===== config.mk =====
export PLATFORM = ihp-sg13g2
export DESIGN_NAME = sc_bernstein_eval
export DESIGN_NICKNAME = d
export VERILOG_FILES = /design/src/rtl/sc_pkg.sv /design/src/rtl/sc_lfsr.sv /design/src/rtl/sc_bernstein_eval.sv
export SDC_FILE = /design/constraint.sdc
export NUM_CORES = 1
export LEC_CHECK = 0
export BUFFER_PORTS_ARGS = -buffer_cell sg13g2_buf_4
export CAP_MARGIN = 20
export CORE_AREA = 18 18 162 165
export DETAILED_ROUTE_END_ITERATION = 7
export DIE_AREA = 0 0 180 183
export SYNTH_ARGS = -nofsm -noshare
export SYNTH_HDL_FRONTEND = slang
export SYNTH_SLANG_ARGS = --single-unit

===== constraint.sdc =====
create_clock -name clk -period 2.13 [get_ports clk]
set_input_delay 0.213 -clock clk [delete_from_list [all_inputs] [get_ports clk]]
set_output_delay 0.213 -clock clk [all_outputs]
set_load 0.005 [all_outputs]

===== src/rtl/sc_pkg.sv =====
// Shared definitions for the stochastic Bernstein evaluator: FSM state
// encoding, maximal-length LFSR tap table and a popcount helper.
package sc_pkg;

  typedef enum logic [1:0] {
    ST_IDLE = 2'b00,
    ST_RUN  = 2'b01,
    ST_DONE = 2'b10
  } sc_state_e;

  localparam int LFSR_MIN_W = 4;
  localparam int LFSR_MAX_W = 16;

  // Feedback tap mask per register width. Bit i set means stage i feeds the
  // XOR that enters stage 0 on a left shift. Every entry is primitive, so the
  // register walks all 2^RW-1 non-zero states.
  function automatic logic [15:0] lfsr_taps(input int rw);
    logic [15:0] t;
    case (rw)
      4:       t = 16'h000C;
      5:       t = 16'h0014;
      6:       t = 16'h0030;
      7:       t = 16'h0060;
      8:       t = 16'h00B8;
      9:       t = 16'h0110;
      10:      t = 16'h0240;
      11:      t = 16'h0500;
      12:      t = 16'h0829;
      13:      t = 16'h100D;
      14:      t = 16'h2015;
      15:      t = 16'h6000;
      16:      t = 16'hD008;
      default: t = 16'h0000;
    endcase
    return t;
  endfunction

  // Number of set bits in a 32-bit word (callers zero-extend narrower vectors).
  function automatic logic [5:0] popcount(input logic [31:0] v);
    logic [5:0] c;
    c = 6'd0;
    for (int i = 0; i < 32; i++) begin
      c = c + {5'd0, v[i]};
    end
    return c;
  endfunction

endpackage


===== src/rtl/sc_lfsr.sv =====
// Fibonacci LFSR used as the random number source for the stochastic
// comparator. Never holds zero: reset and a zero seed both map to all-ones.
module sc_lfsr
  import sc_pkg::*;
#(
  parameter int RW = 8
) (
  input  logic          clk,
  input  logic          rst_n,
  input  logic          load,
  input  logic [RW-1:0] seed,
  input  logic          en,
  output logic [RW-1:0] q
);

  localparam logic [RW-1:0] TAPS = RW'(lfsr_taps(RW));

  logic [RW-1:0] q_r;
  logic [RW-1:0] nxt_s;
  logic          fb_s;

  // Feedback bit from the tapped stages and the shifted next state
  always_comb begin
    fb_s  = ^(q_r & TAPS);
    nxt_s = {q_r[RW-2:0], fb_s};
  end

  // State register: reload from seed (zero seed becomes all-ones) or step when enabled
  always_ff @(posedge clk or negedge rst_n) begin
    if (!rst_n) begin
      q_r <= {RW{1'b1}};
    end else if (load) begin
      q_r <= (seed == {RW{1'b0}}) ? {RW{1'b1}} : seed;
    end else if (en) begin
      q_r <= nxt_s;
    end
  end

  assign q = q_r;

endmodule


===== src/rtl/sc_bernstein_eval.sv =====
// Stochastic Bernstein polynomial evaluator. Each valid sample selects the
// coefficient indexed by the number of ones across the input bitstreams and
// compares it with an LFSR value to produce one output stochastic bit. A run
// consumes len samples and reports the count of output ones.
module sc_bernstein_eval
  import sc_pkg::*;
#(
  parameter int NIN   = 3,
  parameter int RW    = 8,
  parameter int LEN_W = 10
) (
  input  logic                       clk,
  input  logic                       rst_n,
  input  logic                       cfg_we,
  input  logic [$clog2(NIN+1)-1:0]   cfg_addr,
  input  logic [RW:0]                cfg_data,
  input  logic                       start,
  input  logic [RW-1:0]              seed,
  input  logic [LEN_W-1:0]           len,
  input  logic                       x_valid,
  input  logic [NIN-1:0]             x_bits,
  output logic                       busy,
  output logic                       z_valid,
  output logic                       z_bit,
  output logic                       done,
  output logic [LEN_W-1:0]           ones
);

  localparam int AW = $clog2(NIN+1);
  localparam logic [LEN_W-1:0] CNT_ZERO = {LEN_W{1'b0}};
  localparam logic [LEN_W-1:0] CNT_ONE  = {{(LEN_W-1){1'b0}}, 1'b1};
  localparam logic [LEN_W-1:0] CNT_MAX  = {LEN_W{1'b1}};

  sc_state_e        state_r;
  sc_state_e        state_n_s;
  logic [LEN_W-1:0] len_r;
  logic [LEN_W-1:0] cnt_r;
  logic [LEN_W-1:0] ones_r;
  logic [RW:0]      coef_r [0:NIN];

  // Snapshot of a coefficient overwritten in the same cycle as the start, so
  // the first sample of the run still sees the value that was in place.
  logic             pend_r;
  logic [AW-1:0]    pend_idx_r;
  logic [RW:0]      pend_val_r;

  logic             busy_r;
  logic             z_valid_r;
  logic             z_bit_r;
  logic             done_r;

  logic [RW-1:0]    lfsr_q_s;
  logic [AW-1:0]    k_s;
  logic [RW:0]      coef_sel_s;
  logic [RW:0]      pend_cap_s;
  logic             b_s;
  logic             start_ok_s;
  logic             consume_s;
  logic             last_s;
  logic             cfg_ok_s;

  sc_lfsr #(.RW(RW)) u_lfsr (
    .clk   (clk),
    .rst_n (rst_n),
    .load  (start_ok_s),
    .seed  (seed),
    .en    (consume_s),
    .q     (lfsr_q_s)
  );

  // Qualify control strobes against the current state
  always_comb begin
    start_ok_s = (state_r == ST_IDLE) && start;
    consume_s  = (state_r == ST_RUN) && x_valid;
    last_s     = (cnt_r == (len_r - CNT_ONE));
    cfg_ok_s   = (state_r == ST_IDLE) && cfg_we && (32'(cfg_addr) <= 32'(NIN));
  end

  // Coefficient select by popcount and the stochastic comparison
  always_comb begin
    k_s = AW'(popcount(32'(x_bits)));
    if (pend_r && (pend_idx_r == k_s)) begin
      coef_sel_s = pend_val_r;
    end else begin
      coef_sel_s = coef_r[k_s];
    end
    b_s = ({1'b0, lfsr_q_s} < coef_sel_s);
    if (cfg_ok_s) begin
      pend_cap_s = coef_r[cfg_addr];
    end else begin
      pend_cap_s = {(RW+1){1'b0}};
    end
  end

  // Next-state logic for the IDLE/RUN/DONE sequencer
  always_comb begin
    state_n_s = state_r;
    case (state_r)
      ST_IDLE: begin
        if (start) begin
          state_n_s = (len == CNT_ZERO) ? ST_DONE : ST_RUN;
        end else begin
          state_n_s = ST_IDLE;
        end
      end
      ST_RUN: begin
        if (x_valid && last_s) begin
          state_n_s = ST_DONE;
        end else begin
          state_n_s = ST_RUN;
        end
      end
      ST_DONE: state_n_s = ST_IDLE;
      default: state_n_s = ST_IDLE;
    endcase
  end

  // Run control: state, captured length, sample counter and saturating ones count
  always_ff @(posedge clk or negedge rst_n) begin
    if (!rst_n) begin
      state_r <= ST_IDLE;
      len_r   <= CNT_ZERO;
      cnt_r   <= CNT_ZERO;
      ones_r  <= CNT_ZERO;
    end else begin
      state_r <= state_n_s;
      if (start_ok_s) begin
        len_r  <= len;
        cnt_r  <= CNT_ZERO;
        ones_r <= CNT_ZERO;
      end else if (consume_s) begin
        cnt_r <= cnt_r + CNT_ONE;
        if (b_s && (ones_r != CNT_MAX)) begin
          ones_r <= ones_r + CNT_ONE;
        end
      end
    end
  end

  // Coefficient flop array, writable only while idle
  always_ff @(posedge clk or negedge rst_n) begin
    if (!rst_n) begin
      for (int i = 0; i <= NIN; i++) begin
        coef_r[i] <= {(RW+1){1'b0}};
      end
    end else if (cfg_ok_s) begin
      coef_r[cfg_addr] <= cfg_data;
    end
  end

  // Hold the pre-write coefficient for the first sample of a run started together with a write
  always_ff @(posedge clk or negedge rst_n) begin
    if (!rst_n) begin
      pend_r     <= 1'b0;
      pend_idx_r <= {AW{1'b0}};
      pend_val_r <= {(RW+1){1'b0}};
    end else if (start_ok_s) begin
      pend_r     <= cfg_ok_s;
      pend_idx_r <= cfg_addr;
      pend_val_r <= pend_cap_s;
    end else if (consume_s) begin
      pend_r <= 1'b0;
    end
  end

  // Registered outputs: output bit one cycle after its sample, busy/done from next state
  always_ff @(posedge clk or negedge rst_n) begin
    if (!rst_n) begin
      busy_r    <= 1'b0;
      z_valid_r <= 1'b0;
      z_bit_r   <= 1'b0;
      done_r    <= 1'b0;
    end else begin
      busy_r    <= (state_n_s == ST_RUN);
      z_valid_r <= consume_s;
      z_bit_r   <= consume_s & b_s;
      done_r    <= (state_n_s == ST_DONE);
    end
  end

  assign busy    = busy_r;
  assign z_valid = z_valid_r;
  assign z_bit   = z_bit_r;
  assign done    = done_r;
  assign ones    = ones_r;

endmodule


==> reports/qor.csv, run 1 <==
stage;metric;value;unit
run_status;status;finished with violations;
run_status;failing checks;fanout limit;
critical_path;R2R Path Start;pend_idx_r[1]$_DFFE_PN0P_;
yosys;sequential fraction of the synthesis area;48.4;%
floorplan;Core ar.;20600;um^2
yosys;mux cell area share after synthesis;14.9;%
sta;hold violation count in the final report;0;
floorplan;Cell Rows;38;
critical_path;R2R cell count;12;
yosys;flops & latches, synth;90;
grt;largest net degree at the start of global routing;17;
cts;htree depth;4;
yosys;Simple-Gate Fraction of Synth Area;15.3;%
grt;antenna violations before repair;0;
floorplan;Vert. Die Dim;183;um
drt;first-iteration detailed-routing DRC count;240;
drt;DRC;0;
yosys;largest family of logic cells by synthesized area;simple AND/OR/NAND/NOR gates;
pwr;peak supply drop;4940;uV
critical_path;Worst setup EP type;flip-flop;
sta;Slew Limit Fails;0;
sta;fmax;0.517;GHz
layout;share of layout cells above drive strength 1;13.3;%
yosys;post-synthesis xor/xnor area fraction;3.35;%
drt;number of nets with antenna violations after routing;0;
sta;worst clock skew;0.00799;ns
placement;count of input and output buffers;50;
drt;detail-routed via count per cell;6.77;
drt;routed via count;3926;
yosys;Syn Inst Count;487;
drt;wire per inst;28.0;um
cts;Max Root-Sink Buffers;2;
pwr;pwr/cell area;630;nW/um^2
cts;CTS buffer count;17;
pwr;Leak;699;nW
critical_path;R2R setup slack;0.19;ns
grt;first-pass GRT wire length;26400;um
grt;GR Util All Layers;6.90;%
yosys;Avg Synthesized Cell Area;18.7;um^2
cts;Skew-Pair Late Insertion Delay;0.30;ns
layout;fin nets;613;
critical_path;WP buf/inv;2;
layout;Filler cells;1135;
yosys;Main synth FF type;dfrbpq_1;
yosys;Compound-Gate Fraction of Synth Area;11.6;%
sta;# setup viols final;0;
sta;max-fanout violation count;1;
critical_path;Critical Path AT;2.11;ns
critical_path;delay-heaviest family, CP;simple AND/OR/NAND/NOR gates;
drt;First-pass DRT Iterations;4;
sta;Slew @ Worst Pin;0.501;ns
floorplan;Tapcell Cnt;0;
critical_path;CP Data Required Time;2.30;ns
grt;vias in the first global route;4125;
floorplan;Chip Width;180;um
floorplan;# IOs;51;
job;Max Cap Viol;0;
grt;gr ovfl total;0;
cts;Reg clk slew, reported paths;0.03;ns
sta;setup TNS;0;ns
sta;Rel. slew slack;80.0;%
sta;min Tclk post-route;1.94;ns
cts;clk sink count;90;
critical_path;Crit. path cell count;12;
placement;GPL Wtd Cong;0.521;
drt;final wirelength;16200;um
critical_path;RR Endpoint;ones[1]$_DFFE_PN0P_;
critical_path;slowest cell delay on critical path;0.24;ns
critical_path;WS Path Type;reg -> reg;
yosys;Synthesis Warnings;1;
sta;final worst path period share;90.9;%
layout;diode count;0;
layout;area grow syn2layout;16.1;%
critical_path;Setup crit start kind;flip-flop;
cts;Root Driver;buf_8;
critical_path;capture point of the critical path;ones[1]$_DFFE_PN0P_;
sta;Worst Setup Slack, final;0.194;ns
yosys;post-synthesis net count;524;
floorplan;Starting Density;44.2;%
cts;CTS tree;built;
hold_path;worst hold path class;in -> reg;
sta;RSZ-0062 raised after global routing;false;
placement;HPWL Detailed;12700;um
critical_path;start point of the critical path;pend_idx_r[1]$_DFFE_PN0P_;
placement;worst slack, placed;0.0556;ns
floorplan;Die Area;32900;um^2
yosys;Cell variety after synth;34;
critical_path;Slowest-stage cell, CP;a221oi_1;
critical_path;Crit Path Max Fanout;7;
critical_path;worst-path cell chain;or3_1, a221oi_1, a21oi_2, buf_2, nand3_1, a21oi_1, nor3_1, nand3_1, and3_1, buf_1, or3_1, a21oi_1;
yosys;synthesized area;9110;um^2
-- power breakdown --
group          internal, W  switching [W]
registers          0.00326       0.000425
clock network      0.00113       0.000517
logic             0.000777       0.000554
total              0.00516        0.00150
-- worst reg2reg max path: cells and delay by family, from the launching register on --
| family | cells | stage delay, ns |
|---|---|---|
| DFF | 1 | 0.21 |
| AOI/OAI and AO/OA | 4 | 0.51 |
| and+or+nand+nor | 6 | 0.80 |
| buffers and inverters | 2 | 0.30 |
-- cells by family after synthesis --
| kind of cell | after synthesis |
|---|---|
| mux | 65 |
| buf+inv | 60 |
| compound gates | 98 |
| simple gates | 153 |
| xor+xnor | 21 |
| flops | 90 |
-- cell usage in the layout (no fill, tap or decap), types with 20 or more instances in the layout --
master,n
a21oi_1,20
a22oi_1,26
buf_1,44
buf_4,50
dfrbpq_1,90
inv_1,36
mux2_1,56
nand2_1,35
nor2_1,28
o21ai_1,26
-- routing by layer --
metal	routed length (um)	part of all wire, %	track usage [%]	up-vias
Metal1	-	-	-	2009
Metal2	8280	51	17.2	1830
Metal3	7520	46	11.1	85
Metal4	424	2.6	0.0413	2
Metal5	5	0.031	0	-
-- synthesized netlist by cell type, drive strengths merged (12+ instances only) --
| cell type | n | area share [%] |
|---|---|---|
| a21oi | 21 | 2.2 |
| a221oi | 14 | 2.2 |
| a22oi | 26 | 3.1 |
| buf | 29 | 4.4 |
| dfrbpq | 90 | 48 |
| inv | 31 | 2.0 |
| mux2 | 56 | 11 |
| nand2 | 35 | 2.8 |
| nand2b | 12 | 1.2 |
| nand3 | 15 | 1.5 |
| nor2 | 29 | 2.4 |
| o21ai | 26 | 2.6 |
-- stage by stage --
step	area (um^2)	hold slack, ns	power, W	util (%)	instances
floorplan	9110	0.291	0.00463	-	487
global placement	9790	0.303	0.00496	47.5	557
detailed placement	9790	0.307	0.00501	47.5	557
CTS	10600	0.0634	0.00668	51.3	580
global route	10600	0.0473	0.00697	51.3	580
finish	10600	0.0802	0.00666	51.3	580
-- how the worst min path moves through the flow --
| stage | from | to | slack (ns) | cells past startpoint |
|---|---|---|---|---|
| after floorplan | ones[9]$_DFFE_PN0P_ | ones[9]$_DFFE_PN0P_ | 0.29 | 2 |
| after global placement | pend_val_r[0]$_DFFE_PN0P_ | pend_val_r[0]$_DFFE_PN0P_ | 0.30 | 2 |
| after detailed placement | pend_val_r[7]$_DFFE_PN0P_ | pend_val_r[7]$_DFFE_PN0P_ | 0.31 | 2 |
| after CTS | cfg_data[1] | coef_r[10]$_DFFE_PN0P_ | 0.06 | 3 |
| after global routing | seed[4] | u_lfsr.q[4]$_DFFE_PN1P_ | 0.05 | 2 |
| final | seed[2] | u_lfsr.q[2]$_DFFE_PN1P_ | 0.08 | 2 |
-- state kept, by name, summed over array words and instances (netlist names), 2 cells and up --
name,cells
pend_val_r,9
cnt_r,10
ones,10
pend_idx_r,2
len_r,10
u_lfsr.q,8
coef_r,36
-- layout make-up --
class	count	area, um^2	area share [%]
clock inverters	6	32.7	0.309
inverters	31	181	1.72
clock buffers	17	749	7.09
multi-input cells	337	4110	38.9
repair buffers	99	1090	10.3
flip-flops and latches	90	4410	41.7
-- repair_timing --
item                       CTS  global route
gates resized for setup      0             1
setup buffers                0             0
hold buffers                 0             0
setup endpoints to repair    0             1
Note: power is estimated with default switching activity, not from simulation.
==> run 2, diff against run 1 <==
PLACE_DENSITY = 0.68   (was unset)
==> reports/qor.csv, run 2 (synthesized netlist as in run 1, its figures left out) <==
stage;metric;value;unit;change
sta;Slew Limit Fails;0;;unchanged
cts;post-CTS setup buffers;0;;unchanged
layout;Most flops, register;coef_r;;
sta;hold violation count in the final report;0;;unchanged
floorplan;Chip Width;180;um;unchanged
sta;# setup viols final;0;;unchanged
cts;Skew-Pair Late Insertion Delay;0.30;ns;about the same
floorplan;Cell Rows;38;;unchanged
layout;area grow syn2layout;15.8;%;
cts;CTS buffer count;17;;unchanged
sta;fmax;0.523;GHz;+1.3%
drt;first-iteration detailed-routing DRC count;175;;-27%
critical_path;Setup crit start kind;flip-flop;;
cts;Max Root-Sink Buffers;2;;unchanged
critical_path;slowest cell delay on critical path;0.22;ns;-0.02 ns
hold_path;worst hold path class;in -> reg;;
placement;HPWL Detailed;12900;um;+1.4%
floorplan;Vert. Die Dim;183;um;unchanged
layout;diode count;0;;unchanged
cts;post_cts resized;0;;unchanged
layout;share of layout cells above drive strength 1;13.7;%;+0.44 points
cts;clk sink count;90;;unchanged
drt;First-pass DRT Iterations;4;;unchanged
run_status;failing checks;fanout limit;;
layout;fin nets;609;;-0.65%
floorplan;Starting Density;44.2;%;unchanged
layout;post-route cell area;10600;um^2;-0.24%
sta;final worst path period share;89.7;%;-1.2 points
sta;Slew @ Worst Pin;0.416;ns;-0.0849 ns
layout;Largest register FFs;36;;unchanged
pwr;peak supply drop;4790;uV;-3.2%
drt;DRC;0;;unchanged
sta;worst clock skew;0.0130;ns;+0.00503 ns
sta;hold slack;0.0700;ns;-0.0102 ns
sta;RSZ-0062 raised after global routing;false;;
layout;final core utilization;51.2;%;-0.12 points
drt;final wirelength;16300;um;+0.40%
placement;Placed Area;9770;um^2;-0.24%
layout;area of the multi-input gates;4110;um^2;unchanged
pwr;pwr/cell area;631;nW/um^2;+0.15%
floorplan;Die Area;32900;um^2;unchanged
layout;commonest non-fill, non-tap cells in the layout;dfrbpq_1, mux2_1, buf_4;;
layout;Filler cells;1131;;-0.35%
floorplan;# IOs;51;;unchanged
drt;wire per inst;28.3;um;+1.1%
cts;Hold-fix buffers, CTS;0;;unchanged
placement;GPL Wtd Cong;0.486;;-6.8%
cts;htree depth;4;;unchanged
grt;first-pass GRT wire length;26300;um;about the same
run_status;status;finished with violations;;
sta;max-fanout violation count;1;;unchanged
pwr;Leak;701;nW;+0.41%
critical_path;CP Data Required Time;2.31;ns;about the same
critical_path;Critical Path AT;2.09;ns;-0.02 ns
critical_path;Crit Path Max Fanout;6;;-1
critical_path;worst-path cell chain;or3_1, a221oi_1, a21oi_2, buf_1, nor2_1, nor4_2, nor4_2, nand3_1, and3_1, buf_1, or3_1, a21oi_1;;
drt;number of nets with antenna violations after routing;0;;unchanged
cts;Root Driver;buf_8;;
critical_path;Slowest-stage cell, CP;a221oi_1;;
sta;Rel. slew slack;83.4;%;+3.4 points
sta;setup TNS;0;ns;unchanged
critical_path;WS Path Type;reg -> reg;;
cts;Reg clk slew, reported paths;0.03;ns;about the same
grt;vias in the first global route;4035;;-2.2%
drt;detail-routed via count per cell;6.78;;+0.16%
layout;most common cell after layout, fill and taps aside;dfrbpq_1;;
layout;FF/Latch Area;4410;um^2;unchanged
critical_path;Worst setup EP type;flip-flop;;
grt;gr ovfl total;0;;unchanged
floorplan;Core ar.;20600;um^2;unchanged
cts;CTS tree;built;;
sta;min Tclk post-route;1.91;ns;-0.0252 ns
grt;GR Util All Layers;6.88;%;-0.024 points
placement;count of input and output buffers;50;;unchanged
drt;routed via count;3905;;-0.53%
job;Max Cap Viol;0;;unchanged
floorplan;Tapcell Cnt;0;;unchanged
grt;antenna violations before repair;0;;unchanged
grt;largest net degree at the start of global routing;17;;unchanged
## run 2: cell count changes in the layout (fill, tap and decap cells not counted)
cell / before / now
buf_2: 5 / 7
buf_1: 44 / 38
## run 2: area by class of cell
class	instances	area share, %
multi-input combinational	337	39.0
inverter	31	1.72
clock inverter	6	0.310
sequential	90	41.8
clock buffer	17	7.10
timing repair buffer	95	10.1
## run 2: final timing paths
path                                           startpoint                         to  slack, ns  cells after the start
max in group asynchronous                           rst_n       cnt_r[7]$_DFFE_PN0P_       1.33                      4
worst min-delay path                              seed[3]    u_lfsr.q[3]$_DFFE_PN1P_       0.07                      2
worst max register to register  pend_idx_r[1]$_DFFE_PN0P_        ones[1]$_DFFE_PN0P_       0.22                     12
worst max-delay path            pend_idx_r[1]$_DFFE_PN0P_        ones[1]$_DFFE_PN0P_       0.22                     12
min in group asynchronous                           rst_n     coef_r[31]$_DFFE_PN0P_       0.13                      1
worst min register to register  pend_val_r[1]$_DFFE_PN0P_  pend_val_r[1]$_DFFE_PN0P_       0.32                      2
## run 2: critical path, delay by kind of cell, from the launching register on
kind,cells,cell delay [ns]
buffers and inverters,2,0.29
flip-flops,1,0.21
AND/OR/NAND/NOR,7,0.90
AO/OA/AOI/OAI,3,0.39
## run 2: through the flow
stage | cells | power (W) | setup WS [ns]
finish | 576 | 0.00666 | 0.219
global route | 576 | 0.00696 | 0.0503
CTS | 576 | 0.00668 | 0.217
detailed placement | 553 | 0.00501 | 0.0367
global placement | 553 | 0.00495 | 0.127
floorplan | 487 | 0.00463 | 0.367
## run 2: report_power, final
| part | total, W | switching [W] | internal (W) |
|---|---|---|---|
| registers | 0.00367 | 0.000417 | 0.00326 |
| clock network | 0.00165 | 0.000515 | 0.00113 |
| logic | 0.00133 | 0.000558 | 0.000776 |
## run 2: metal layers
| metal | global-route usage (%) | vias up | wire (um) |
|---|---|---|---|
| Metal5 | 0 | - | 13 |
| Metal4 | 0.206 | 2 | 455 |
| Metal3 | 10.6 | 103 | 7090 |
| Metal2 | 17.6 | 1799 | 8730 |
| Metal1 | - | 2001 | - |
==> run 3, diff against run 2 <==
clock period = 2.2 ns   (was 2.13 ns; I/O delays follow)
==> reports/qor.csv, run 3 (synthesized netlist as in run 1, its figures left out) <==
stage;metric;value;unit;change
cts;Skew-Pair Late Insertion Delay;0.29;ns;about the same
sta;worst clock skew;0.00382;ns;-0.00921 ns
critical_path;CP Data Required Time;2.36;ns;+0.05 ns
layout;area grow syn2layout;15.7;%;
pwr;pwr/cell area;610;nW/um^2;-3.2%
grt;gr ovfl total;0;;unchanged
critical_path;WP buf/inv;3;;+1
placement;count of input and output buffers;50;;unchanged
cts;CTS tree;built;;
cts;CTS buffer count;17;;unchanged
sta;hold slack;0.0879;ns;+0.0179 ns
layout;diode count;0;;unchanged
cts;htree depth;4;;unchanged
pwr;Leak;701;nW;-0.11%
grt;GR Util All Layers;6.79;%;-0.086 points
floorplan;Starting Density;44.2;%;unchanged
floorplan;Cell Rows;38;;unchanged
critical_path;worst-path cell chain;or3_1, a221oi_1, a21oi_2, buf_1, nand3_1, a21oi_1, nor3_1, nand3_1, and3_2, inv_8, buf_1, nand4_1, o21ai_1;;
sta;setup TNS;0;ns;unchanged
placement;HPWL Detailed;12700;um;-1.6%
sta;hold violation count in the final report;0;;unchanged
cts;Max Root-Sink Buffers;2;;unchanged
drt;first-iteration detailed-routing DRC count;229;;+31%
sta;Slew @ Worst Pin;0.375;ns;-0.0411 ns
pwr;total design power;0.00643;W;-3.4%
critical_path;slowest cell delay on critical path;0.22;ns;about the same
sta;# setup viols final;0;;unchanged
drt;DRC;0;;unchanged
sta;RSZ-0062 raised after global routing;false;;
drt;detail-routed via count per cell;6.73;;-0.78%
critical_path;Crit. path cell count;13;;+1
critical_path;Crit Path Max Fanout;7;;+1
layout;Filler cells;1135;;+0.35%
layout;most common cell after layout, fill and taps aside;dfrbpq_1;;
cts;post-CTS setup buffers;0;;unchanged
critical_path;R2R cell count;13;;+1
critical_path;Slowest-stage cell, CP;a221oi_1;;
layout;commonest non-fill, non-tap cells in the layout;dfrbpq_1, mux2_1, buf_4;;
critical_path;delay-heaviest family, CP;simple AND/OR/NAND/NOR gates;;
grt;first-pass GRT wire length;26400;um;about the same
floorplan;Chip Width;180;um;unchanged
grt;largest net degree at the start of global routing;17;;unchanged
critical_path;Setup crit start kind;flip-flop;;
sta;Rel. slew slack;85.1;%;+1.6 points
placement;GPL Wtd Cong;0.495;;+1.9%
floorplan;Die Area;32900;um^2;unchanged
floorplan;Vert. Die Dim;183;um;unchanged
cts;clk sink count;90;;unchanged
sta;fmax;0.504;GHz;-3.6%
cts;Root Driver;buf_8;;
pwr;peak supply drop;6290;uV;+31%
critical_path;capture point of the critical path;ones[9]$_DFFE_PN0P_;;
drt;routed via count;3868;;-0.95%
cts;Reg clk slew, reported paths;0.03;ns;about the same
layout;Most flops, register;coef_r;;
drt;First-pass DRT Iterations;4;;unchanged
grt;vias in the first global route;4022;;-0.32%
layout;Largest register FFs;36;;unchanged
run_status;failing checks;fanout limit;;
drt;wire per inst;28.0;um;-1.0%
critical_path;R2R Path Start;pend_idx_r[1]$_DFFE_PN0P_;;
sta;max-fanout violation count;1;;unchanged
run_status;status;finished with violations;;
critical_path;Worst setup EP type;flip-flop;;
grt;antenna violations before repair;0;;unchanged
sta;Slew Limit Fails;0;;unchanged
layout;fin nets;608;;-0.16%
floorplan;# IOs;51;;unchanged
drt;final wirelength;16100;um;-1.2%
critical_path;WS Path Type;reg -> reg;;
hold_path;worst hold path class;in -> reg;;
job;Max Cap Viol;0;;unchanged
critical_path;start point of the critical path;pend_idx_r[1]$_DFFE_PN0P_;;
floorplan;Tapcell Cnt;0;;unchanged
sta;final worst path period share;90.1;%;+0.41 points
critical_path;R2R setup slack;0.22;ns;about the same
layout;share of layout cells above drive strength 1;13.2;%;-0.50 points
drt;number of nets with antenna violations after routing;0;;unchanged
critical_path;Critical Path AT;2.14;ns;+0.05 ns
sta;min Tclk post-route;1.98;ns;+0.0718 ns
floorplan;Core ar.;20600;um^2;unchanged
critical_path;RR Endpoint;ones[9]$_DFFE_PN0P_;;
run 3: per-layer routing:
metal | vias to the layer above | wire length (um) | GRT usage (%)
Metal5 | - | 0 | 0
Metal2 | 1785 | 8550 | 17.2
Metal4 | 0 | 438 | 0.0551
Metal1 | 2001 | - | -
Metal3 | 82 | 7110 | 10.7
run 3: timing repair:
action,CTS,global route
hold buffers,0,0
gates resized for setup,0,1
endpoints found under the setup margin,0,1
run 3: through the flow:
| step | utilization [%] | instances | area (um^2) | worst slack [ns] |
|---|---|---|---|---|
| 2_1_floorplan | - | 487 | 9110 | 0.430 |
| 3_3_place_gp | 47.3 | 552 | 9750 | 0.157 |
| 3_5_place_dp | 47.3 | 552 | 9750 | 0.0606 |
| 4_1_cts | 51.1 | 575 | 10500 | 0.181 |
| 5_1_grt | 51.1 | 575 | 10500 | 0.0480 |
| 6_report | 51.1 | 575 | 10500 | 0.218 |
run 3: worst min-delay path by stage:
stage / slack (ns) / from / cells after the start / endpoint
2_1_floorplan: 0.29 / ones[9]$_DFFE_PN0P_ / 2 / ones[9]$_DFFE_PN0P_
3_3_place_gp: 0.30 / pend_val_r[3]$_DFFE_PN0P_ / 2 / pend_val_r[3]$_DFFE_PN0P_
3_5_place_dp: 0.31 / pend_val_r[6]$_DFFE_PN0P_ / 2 / pend_val_r[6]$_DFFE_PN0P_
4_1_cts: 0.07 / seed[2] / 2 / u_lfsr.q[2]$_DFFE_PN1P_
5_1_grt: 0.05 / seed[2] / 2 / u_lfsr.q[2]$_DFFE_PN1P_
6_report: 0.09 / seed[2] / 2 / u_lfsr.q[2]$_DFFE_PN1P_
run 3: final cells by class:
type                       instances  area, um^2  area share (%)
multi-input combinational        337        4110            39.0
clock inverter                     6        32.7           0.310
inverter                          31         181            1.72
sequential                        90        4410            41.8
timing repair buffer              94        1050            9.97
clock buffer                      17         749            7.11
run 3: power breakdown:
group,switching [W],total [W],internal [W]
combinational,0.000531,0.00128,0.000750
clock,0.000503,0.00160,0.00109
sequential,0.000399,0.00355,0.00315
total,0.00143,0.00643,0.00500
